<file path="src/rtl/osd_pkg.sv">
// Shared definitions for the OSD string renderer.
//   - screen, atlas and descriptor size constants
//   - FSM state encoding
//   - overlay pixel record {x, y, color, on}
//   - on_screen(): visibility test on wide screen coordinates
package osd_pkg;

  localparam int STRING_LENGTH = 60;
  localparam int CHAR_ENCODING = 12;
  localparam int DATA_WIDTH    = 24;
  localparam int PAGES         = 2;
  localparam int PNG_W         = 64;
  localparam int PNG_H         = 64;
  localparam int CHAR_SPACING  = 1;
  localparam int SCREEN_W      = 640;
  localparam int SCREEN_H      = 480;

  localparam int X_W    = $clog2(SCREEN_W);
  localparam int Y_W    = $clog2(SCREEN_H);
  localparam int CC_W   = $clog2(STRING_LENGTH);
  localparam int ADDR_W = $clog2(PAGES * PNG_W * PNG_H);

  // Wide coordinate width: cursor (X_W+1 bits) plus a full descriptor-sized
  // offset cannot overflow this.
  localparam int POS_W = CHAR_ENCODING + 1;

  typedef enum logic [2:0] {
    IDLE,
    FETCH,
    LATCH,
    DRAW,
    NEXT,
    FLUSH
  } state_t;

  typedef struct packed {
    logic [X_W-1:0]        x;
    logic [Y_W-1:0]        y;
    logic [DATA_WIDTH-1:0] color;
    logic                  on;
  } pix_t;

  function automatic logic on_screen(input logic [POS_W-1:0] x,
                                     input logic [POS_W-1:0] y);
    return (x < POS_W'(SCREEN_W)) && (y < POS_W'(SCREEN_H));
  endfunction

endpackage

</file>
<file path="src/rtl/osd_glyph_walker.sv">
// Row/column walker over one glyph in the font atlas.
// Ports:
//   clk, rst      clock, asynchronous active-high reset
//   load          capture a new glyph (base address, width, length)
//   base          glyph top-left atlas address
//   width, length glyph size in columns / rows
//   step          one atlas read was issued this cycle; advance to next pixel
//   row, col      position of the pixel whose address is on addr
//   addr          atlas read address (held when step is low)
//   more          at least one pixel of the glyph still to be issued
module osd_glyph_walker
  import osd_pkg::*;
(
  input  logic                     clk,
  input  logic                     rst,
  input  logic                     load,
  input  logic [ADDR_W-1:0]        base,
  input  logic [CHAR_ENCODING-1:0] width,
  input  logic [CHAR_ENCODING-1:0] length,
  input  logic                     step,
  output logic [CHAR_ENCODING-1:0] row,
  output logic [CHAR_ENCODING-1:0] col,
  output logic [ADDR_W-1:0]        addr,
  output logic                     more
);

  localparam logic [ADDR_W-1:0] ROW_STRIDE = ADDR_W'(PNG_W);

  logic [CHAR_ENCODING-1:0] w_q;
  logic [CHAR_ENCODING-1:0] l_q;
  logic [ADDR_W-1:0]        row_base;

  always_ff @(posedge clk or posedge rst) begin
    if (rst) begin
      w_q      <= '0;
      l_q      <= '0;
      row      <= '0;
      col      <= '0;
      addr     <= '0;
      row_base <= '0;
      more     <= 1'b0;
    end else if (load) begin
      w_q      <= width;
      l_q      <= length;
      row      <= '0;
      col      <= '0;
      addr     <= base;
      row_base <= base;
      more     <= (width != '0) && (length != '0);
    end else if (step && more) begin
      if (col == w_q - 1'b1) begin
        col <= '0;
        if (row == l_q - 1'b1) begin
          more <= 1'b0;
        end else begin
          row      <= row + 1'b1;
          row_base <= row_base + ROW_STRIDE;
          addr     <= row_base + ROW_STRIDE;
        end
      end else begin
        col  <= col + 1'b1;
        addr <= addr + 1'b1;
      end
    end
  end

endmodule

</file>
<file path="src/rtl/osd_string_renderer.sv">
// OSD string renderer: steps through the characters of a string, fetches
// each glyph descriptor, walks the glyph in the pattern ROM and emits one
// overlay pixel per cycle over a valid/ready handshake.
// Ports:
//   clk, rst                 clock, asynchronous active-high reset
//   start, str_len           render request (ignored while busy), char count
//   origin_x, origin_y       top-left of first glyph, sampled on start
//   char_count, enable_start descriptor ROM index and enable
//   char_width, char_length, pattern_addr, char_color   descriptor fields
//   pat_rd_addr, pat_rd_data pattern ROM port (synchronous, 1-cycle latency)
//   pix_valid, pix_ready     pixel handshake
//   pix_x, pix_y, pix_color, pix_on   pixel payload
//   busy, done               status; done pulses once per string
// Build option: OSD_TRANSPARENT_SKIP_EN drops pattern-0 pixels instead of
// emitting them with pix_on = 0.
//
// state | meaning
// IDLE  | waiting for start
// FETCH | char_count on descriptor ROM address
// LATCH | descriptor valid; capture it and load the walker
// DRAW  | issue atlas reads and stream pixels
// NEXT  | advance cursor and character index
// FLUSH | wait for the final pixel to be accepted
module osd_string_renderer
  import osd_pkg::*;
(
  input  logic                     clk,
  input  logic                     rst,
  input  logic                     start,
  input  logic [CC_W-1:0]          str_len,
  input  logic [X_W-1:0]           origin_x,
  input  logic [Y_W-1:0]           origin_y,
  output logic [CC_W-1:0]          char_count,
  output logic                     enable_start,
  input  logic [CHAR_ENCODING-1:0] char_width,
  input  logic [CHAR_ENCODING-1:0] char_length,
  input  logic [ADDR_W-1:0]        pattern_addr,
  input  logic [DATA_WIDTH-1:0]    char_color,
  output logic [ADDR_W-1:0]        pat_rd_addr,
  input  logic                     pat_rd_data,
  output logic                     pix_valid,
  input  logic                     pix_ready,
  output logic [X_W-1:0]           pix_x,
  output logic [Y_W-1:0]           pix_y,
  output logic [DATA_WIDTH-1:0]    pix_color,
  output logic                     pix_on,
  output logic                     busy,
  output logic                     done
);

  localparam logic [POS_W-1:0] CUR_MAX = POS_W'((1 << (X_W + 1)) - 1);

  state_t                   state;
  logic [CC_W-1:0]          str_len_q;
  logic [Y_W-1:0]           oy_q;
  logic [X_W:0]             cursor;
  logic [CHAR_ENCODING-1:0] glyph_w;
  logic [DATA_WIDTH-1:0]    color_q;
  pix_t                     pix_q;

  // Single in-flight read slot. s1_live: data is on pat_rd_data this cycle;
  // otherwise it was parked in s1_bit because the output was stalled.
  logic           s1_vld;
  logic           s1_live;
  logic           s1_bit;
  logic           s1_clip;
  logic [X_W-1:0] s1_x;
  logic [Y_W-1:0] s1_y;

  logic [CHAR_ENCODING-1:0] w_row;
  logic [CHAR_ENCODING-1:0] w_col;
  logic                     w_more;

  logic             load_en;
  logic             bit_now;
  logic             drop;
  logic             consume;
  logic             step;
  logic             glyph_end;
  logic             last_char;
  logic [POS_W-1:0] nx;
  logic [POS_W-1:0] ny;
  logic [POS_W-1:0] adv;

  assign load_en = !pix_valid || pix_ready;
  assign bit_now = s1_live ? pat_rd_data : s1_bit;

`ifdef OSD_TRANSPARENT_SKIP_EN
  assign drop = s1_clip || !bit_now;
`else
  assign drop = s1_clip;
`endif

  // Dropped pixels never touch the output register, so they retire even
  // while the output is stalled.
  assign consume   = s1_vld && (load_en || drop);
  assign step      = (state == DRAW) && w_more && (!s1_vld || consume);
  assign glyph_end = (state == DRAW) && !w_more && (!s1_vld || consume);
  assign last_char = (char_count + 1'b1) == str_len_q;

  assign nx  = POS_W'(cursor) + POS_W'(w_col);
  assign ny  = POS_W'(oy_q) + POS_W'(w_row);
  assign adv = POS_W'(cursor) + POS_W'(glyph_w) + POS_W'(CHAR_SPACING);

  osd_glyph_walker u_walker (
    .clk    (clk),
    .rst    (rst),
    .load   (state == LATCH),
    .base   (pattern_addr),
    .width  (char_width),
    .length (char_length),
    .step   (step),
    .row    (w_row),
    .col    (w_col),
    .addr   (pat_rd_addr),
    .more   (w_more)
  );

  always_ff @(posedge clk or posedge rst) begin
    if (rst) begin
      s1_vld  <= 1'b0;
      s1_live <= 1'b0;
      s1_bit  <= 1'b0;
      s1_clip <= 1'b0;
      s1_x    <= '0;
      s1_y    <= '0;
    end else if (step) begin
      s1_vld  <= 1'b1;
      s1_live <= 1'b1;
      s1_clip <= !on_screen(nx, ny);
      s1_x    <= nx[X_W-1:0];
      s1_y    <= ny[Y_W-1:0];
    end else if (consume) begin
      s1_vld  <= 1'b0;
      s1_live <= 1'b0;
    end else if (s1_live) begin
      s1_live <= 1'b0;
      s1_bit  <= pat_rd_data;
    end
  end

  always_ff @(posedge clk or posedge rst) begin
    if (rst) begin
      pix_valid <= 1'b0;
      pix_q     <= '0;
    end else if (load_en) begin
      pix_valid <= consume && !drop;
      if (consume && !drop) begin
        pix_q.x     <= s1_x;
        pix_q.y     <= s1_y;
        pix_q.color <= color_q;
        pix_q.on    <= bit_now;
      end
    end
  end

  always_ff @(posedge clk or posedge rst) begin
    if (rst) begin
      state      <= IDLE;
      str_len_q  <= '0;
      oy_q       <= '0;
      cursor     <= '0;
      glyph_w    <= '0;
      color_q    <= '0;
      char_count <= '0;
      done       <= 1'b0;
    end else begin
      done <= 1'b0;
      case (state)
        IDLE: begin
          if (start) begin
            str_len_q  <= str_len;
            oy_q       <= origin_y;
            cursor     <= {1'b0, origin_x};
            char_count <= '0;
            state      <= (str_len == '0) ? FLUSH : FETCH;
          end
        end
        FETCH: state <= LATCH;
        LATCH: begin
          glyph_w <= char_width;
          color_q <= char_color;
          state   <= (char_width == '0 || char_length == '0) ? NEXT : DRAW;
        end
        DRAW: begin
          if (glyph_end) state <= NEXT;
        end
        NEXT: begin
          // Saturate: an off-screen cursor only has to stay off-screen.
          cursor <= (adv > CUR_MAX) ? CUR_MAX[X_W:0] : adv[X_W:0];
          if (last_char) begin
            if (load_en) begin
              state <= IDLE;
              done  <= 1'b1;
            end else begin
              state <= FLUSH;
            end
          end else begin
            char_count <= char_count + 1'b1;
            state      <= FETCH;
          end
        end
        FLUSH: begin
          if (load_en) begin
            state <= IDLE;
            done  <= 1'b1;
          end
        end
        default: state <= IDLE;
      endcase
    end
  end

  assign enable_start = (state == FETCH) || (state == LATCH) || (state == DRAW);
  assign busy         = (state != IDLE);
  assign pix_x        = pix_q.x;
  assign pix_y        = pix_q.y;
  assign pix_color    = pix_q.color;
  assign pix_on       = pix_q.on;

endmodule

</file>
<file path="config.mk">
export PLATFORM = ihp-sg13g2
export DESIGN_NAME = osd_string_renderer
export DESIGN_NICKNAME = d
export VERILOG_FILES = /design/src/rtl/osd_pkg.sv /design/src/rtl/osd_glyph_walker.sv /design/src/rtl/osd_string_renderer.sv
export SDC_FILE = /design/constraint.sdc
export NUM_CORES = 1
export LEC_CHECK = 0
export BUFFER_PORTS_ARGS = -buffer_cell sg13g2_buf_2
export CORE_MARGIN = 35
export CORE_UTILIZATION = 53
export CTS_CLUSTER_SIZE = 5
export DETAILED_ROUTE_END_ITERATION = 8
export PLACE_DENSITY = 0.89
export SYNTH_ARGS = -nofsm -noshare
export SYNTH_HDL_FRONTEND = slang
export SYNTH_SLANG_ARGS = --single-unit
</file>
<file path="constraint.sdc">
create_clock -name clk -period 3.65 [get_ports clk]
set_input_delay 0 -clock clk [delete_from_list [all_inputs] [get_ports clk]]
set_output_delay 0 -clock clk [all_outputs]
set_load 0.005 [all_outputs]
</file>
==> results of run 1 <==
-- sequential cells by signal, indices dropped and copies added (netlist names), 3 cells and up --
signal and count:
char_count 6, color_q 24, cursor 11, oy_q 9, pix_color 24, pix_x 10
pix_y 9, s1_x 10, s1_y 9, state 3, str_len_q 6, u_walker.addr 13
u_walker.col 12, u_walker.l_q 12, u_walker.row 12, u_walker.row_base 13, u_walker.w_q 12
-- final cells by class --
type / instances / area share
Clock buffer: 57 / 0.0913
Clock inverter: 1 / 0.000277
Inverter: 46 / 0.00957
Multi-Input combinational cell: 894 / 0.380
Sequential cell: 203 / 0.380
Timing Repair Buffer: 347 / 0.138
-- layout by cell type (no fill, tap or decap), types with 16 or more instances in the layout --
cell type	synthesis	final
a21oi_1	42	42
nor3_1	38	38
nand3_1	42	42
or2_1	21	21
inv_1	46	46
xor2_1	28	28
a221oi_1	17	17
buf_1	92	100
nor4_1	22	22
buf_16	0	48
nor2_1	101	101
dlygate4sd3_1	0	90
mux2_1	135	135
nand4_1	19	19
dfrbpq_1	203	203
xnor2_1	55	55
a22oi_1	20	20
nand2_1	99	99
o21ai_1	125	125
buf_2	11	157
nand2b_1	16	16
and2_1	28	28
nor2b_1	16	16
a21o_1	17	17
-- kinds of logic (layout without fill, tap and decap cells) --
kind of cell | Yosys count | in the layout | synth area share
AO/OA/AOI/OAI | 231 | 231 | 0.111
XOR/XNOR | 83 | 83 | 0.0573
buffers and inverters | 155 | 451 | 0.0538
flip-flops | 203 | 203 | 0.473
multiplexers | 135 | 135 | 0.116
AND/OR/NAND/NOR | 445 | 445 | 0.188
-- power by group --
part           switching (mW)  internal (mW)  total [mW]
registers               0.554           4.24        4.80
logic                    1.40           1.33        2.73
clock network           0.818           2.08        2.89
total                    2.77           7.65        10.4
-- worst max-delay path, cell delays in order, from the launching register on --
cell      delay [ps]
dfrbpq_1         240
nor4_2           300
and3_1           210
mux2_1           100
a21oi_1           80
nor4_2           270
nand4_1          270
and2_1           250
buf_1            220
o21ai_1          150
a221oi_1         100
-- final timing paths --
kind                                 start           endpoint  slack (ps)  cells past startpoint
setup / recovery           u_walker.l_q[1]  u_walker.addr[11]        1310                     10
hold / removal               char_width[9]    u_walker.w_q[9]         230                      4
setup reg to reg           u_walker.l_q[1]  u_walker.addr[11]        1310                     10
hold reg to reg                    s1_y[8]            s1_y[8]         280                      2
max in group asynchronous              rst        color_q[19]        2530                      6
min in group asynchronous              rst            s1_x[5]         280                      3
-- metrics by stage --
| stage | cell area (µm²) | power, mW | hold slack [ps] | util |
|---|---|---|---|---|
| after floorplan | 21000 | 6.63 | 95.6 | - |
| after global placement | 22300 | 7.26 | 172 | 0.582 |
| after detailed placement | 22300 | 7.40 | 172 | 0.582 |
| after CTS | 26200 | 10.4 | 209 | 0.683 |
| after global routing | 26200 | 10.9 | 211 | 0.683 |
| final | 26200 | 10.4 | 234 | 0.683 |
-- timing repair --
| action | CTS | global route |
|---|---|---|
| setup buffers | 0 | 0 |
| hold buffers | 90 | 0 |
| endpoints found under the hold margin | 104 | 0 |
-- metal layers --
layer / vias up / part of all wire / GRT usage
Metal4: 6 / 0.043 / 0.00116
Metal1: 5084 / - / -
Metal2: 4813 / 0.51 / 0.211
Metal3: 342 / 0.44 / 0.133
Metal5: - / 0.00092 / 0
==> flow_summary.json, run 1 <==
{
  "status": "finished, final reports clean",
  "max_cap_viol_count": 0,
  "routedWlPerCell_um": 31.1,
  "firstDrtPassIters": 5,
  "finalHoldViolations": 0,
  "grt_pass1_vias": 10100,
  "vias_per_cell": 6.62,
  "irDropWorstVdd_mv": 4.71,
  "drive_gt1_frac": 0.149,
  "start_kind": "flop",
  "finClkSkew_ps": 11.4,
  "drt-metal2-wl_mm": 24.7,
  "ant_nets": 0,
  "synth_top_area_share": 0.473,
  "clk_pin_slew_ps": 20,
  "postSynthAreaPerCell_um2": 16.8,
  "drv_slew": 0,
  "yosys.cell_types.count": 32,
  "grt_overflow": 0,
  "place.gp.congestion": 0.560,
  "synthCells": 1252,
  "powerDensity_nw_per_um2": 398,
  "antenna_found_initial": 0,
  "hpwlAfterDp_mm": 36.2,
  "die_w_um": 269,
  "period_needed_ps": 2340,
  "grt_max_degree": 9,
  "route.detailed.drc": 0,
  "ys_ff_latch": 203,
  "diodes": 0,
  "clockBufferDepth": 3,
  "synth_top_cells_by_area": "dfrbpq_1, mux2_1, o21ai_1, xnor2_1, nor2_1",
  "drv_fanout": 0,
  "grt_pass1_wl_mm": 72.7,
  "yosysMostFrequentCell": "dfrbpq_1",
  "floorplan.initialDensity": 0.549,
  "min_path_type": "in -> reg",
  "port_buffers": 157,
  "end_kind": "flop",
  "worst_slew_margin_rel": 0.813,
  "rsz0062_at_grt": "false",
  "final.setup.tns_ps": 0,
  "nFillCells": 1642,
  "die_y_um": 269,
  "std_cell_rows": 51,
  "period_share": 0.641,
  "ys_warn_count": 1,
  "dieArea_um2": 72500,
  "seq_area_frac_synth": 0.473,
  "wl_mm": 48.1,
  "clock-sinks": 203,
  "grt_util_all_layers": 0.0845,
  "cts_tree": "done",
  "num_io_pins": 158,
  "worst_pin_slew_ps": 470,
  "crit_fanout": 8,
  "clkLatencyLatePin_ps": 320,
  "stdcell_count": 1548,
  "core-area_um2": 38300,
  "register_area_um2": 9940,
  "nets": 1633,
  "htreeDepth": 3,
  "syn-num-nets": 1343,
  "finalSetupViolations": 0,
  "cp.required_ps": 3810,
  "dr.first_iter.drc_count": 729,
  "tap_cells": 0,
  "setup_ws_ps": 1310,
  "p_leak_nw": 1000,
  "via_count": 10200,
  "critPathArrivalTime_ps": 2500,
  "wl_metal4_mm": 2.08,
  "cts_root_buf": "buf_8",
  "areaGrowthSynthToFinish_pct": 24.4,
  "place_inst": 1400,
  "metal3WireLength_mm": 21.2,
  "multi_input_area_um2": 9960,
  "cts_buffers": 50,
  "max_freq_ghz": 0.427,
  "crit_type": "reg -> reg",
  "ys_top_cells_by_count": "dfrbpq_1, mux2_1, o21ai_1",
  "preCtsSetupSlack_ps": 1360,
  "synth_area_leader_cell": "dfrbpq_1",
  "cts_resized": 0,
  "netlist_area_um2": 21000,
  "synth_ff_type": "dfrbpq_1"
}
No activity file was read; power rests on OpenSTA's default activity.
==> inputs of run 2 (changes only) <==
==> constraint.sdc (replaced) <==
create_clock -name clk -period 2 [get_ports clk]
set_input_delay 0 -clock clk [delete_from_list [all_inputs] [get_ports clk]]
set_output_delay 0 -clock clk [all_outputs]
set_load 0.005 [all_outputs]
==> flow_summary.json, run 2 (synthesis results as in run 1) <==
{
  "metal2_usage": 0.225,
  "num_io_pins": 158,
  "final.setup.tns_ps": 0,
  "finalSetupViolations": 0,
  "max_cap_viol_count": 0,
  "std_cell_rows": 51,
  "fin_area_um2": 26600,
  "hpwlAfterDp_mm": 36.6,
  "register_area_um2": 9950,
  "grt_pass1_vias": 10300,
  "multi_input_area_um2": 10000,
  "place_area_um2": 22600,
  "worst_pin_slew_ps": 419,
  "rsz0062_at_grt": "true",
  "grt_max_degree": 9,
  "ant_nets": 0,
  "status": "finished, final reports clean",
  "crit_start": "u_walker.w_q[3]",
  "grt_util_all_layers": 0.0888,
  "period_share": 0.994,
  "crit_type": "reg -> reg",
  "clockBufferDepth": 3,
  "preCtsSetupSlack_ps": 30.9,
  "setup_ws_ps": 11.9,
  "end_kind": "flop",
  "clk_pin_slew_ps": 20,
  "nets": 1679,
  "dieArea_um2": 72500,
  "crit_fanout": 5,
  "final_cell_mix": "dfrbpq_1, buf_2, mux2_1, o21ai_1, buf_1",
  "floorplan.initialDensity": 0.549,
  "dr.first_iter.drc_count": 796,
  "drv_slew": 0,
  "finalHoldViolations": 0,
  "grt_pass1_wl_mm": 76.5,
  "drive_gt1_frac": 0.166,
  "use_metal4": 0.00437,
  "irDropWorstVdd_mv": 9.50,
  "min_path_type": "in -> reg",
  "p_leak_nw": 971,
  "finClkSkew_ps": 19.3,
  "clkLatencyLatePin_ps": 320,
  "start_kind": "flop",
  "port_buffers": 157,
  "htreeDepth": 3,
  "diodes": 0,
  "cts_tree": "done",
  "route.detailed.drc": 0,
  "period_needed_ps": 1990,
  "rr_startpoint": "u_walker.w_q[3]",
  "die_y_um": 269,
  "finalPower_mw": 19.3,
  "critPathArrivalTime_ps": 2170,
  "grt-busiest-layer": "Metal2",
  "antenna_found_initial": 0,
  "via_count": 10700,
  "worst_slew_margin_rel": 0.833,
  "stdcell_count": 1594,
  "grt_util_metal3": 0.135,
  "place_inst": 1435,
  "clock-sinks": 203,
  "cts_buffers": 50,
  "areaGrowthSynthToFinish_pct": 26.7,
  "vias_per_cell": 6.74,
  "grt_overflow": 0,
  "place.gp.congestion": 0.547,
  "firstDrtPassIters": 5,
  "drv_fanout": 0,
  "nFillCells": 1625,
  "max_freq_ghz": 0.503,
  "cts_root_buf": "buf_8",
  "core-area_um2": 38300,
  "layout_commonest_cell": "dfrbpq_1",
  "powerDensity_nw_per_um2": 723,
  "cp.required_ps": 2180,
  "wl_mm": 50.9,
  "hp-start": "char_width[9]",
  "routedWlPerCell_um": 31.9,
  "tap_cells": 0,
  "die_w_um": 269
}
-- run 2: cell count changes in the layout (fill, tap and decap cells not counted), sizes merged --
cell,before,now
buf,314,360
-- run 2: metal layers --
layer | share of wire | routed length [µm] | up-vias
Metal5 | 0.0022 | 113 | -
Metal4 | 0.057 | 2880 | 14
Metal3 | 0.42 | 21600 | 471
Metal2 | 0.52 | 26300 | 5067
Metal1 | - | - | 5186
-- run 2: final cells by class --
| cell class | instances | share of cell area |
|---|---|---|
| clock buffer | 57 | 0.0897 |
| clock inverter | 1 | 0.000272 |
| inverter | 46 | 0.00947 |
| timing repair buffer | 393 | 0.152 |
| sequential | 203 | 0.373 |
| multi-input combinational | 894 | 0.376 |
-- run 2: critical path: stages, from the launching register on --
cell	delay, ps
dfrbpq_2	190
nor4_2	210
nand3_1	200
mux2_1	190
a22oi_1	90
nand4_1	180
nor4_2	170
buf_2	140
o21ai_1	120
buf_2	140
or3_1	140
a21oi_1	90
-- run 2: final timing paths --
check,to,slack (ps),cells past startpoint
hold reg to reg,s1_y[1],280,2
hold / removal,u_walker.w_q[9],230,4
setup / recovery,u_walker.row[9],10,11
setup reg to reg,u_walker.row[9],10,11
max in group asynchronous,str_len_q[1],820,6
min in group asynchronous,pix_y[1],380,3
-- run 2: per-stage QoR --
stage	util	hold WS, ps
finish	0.695	230
detailed placement	0.590	173
global route	0.695	221
global placement	0.590	169
CTS	0.691	210
floorplan	-	95.6
-- run 2: where the power goes --
part           internal (mW)  total, mW  switching (mW)
Sequential              7.74       8.72           0.972
Combinational           2.51       5.21            2.70
Clock                   3.79       5.35            1.56
Total                   14.0       19.3            5.23
-- run 2: timing repair --
action / in CTS / in global routing
setup buffers: 0 / 12
endpoints found under the hold margin: 104 / 0
hold buffers: 90 / 0
gates resized for setup: 0 / 23
setup endpoints to repair: 0 / 46
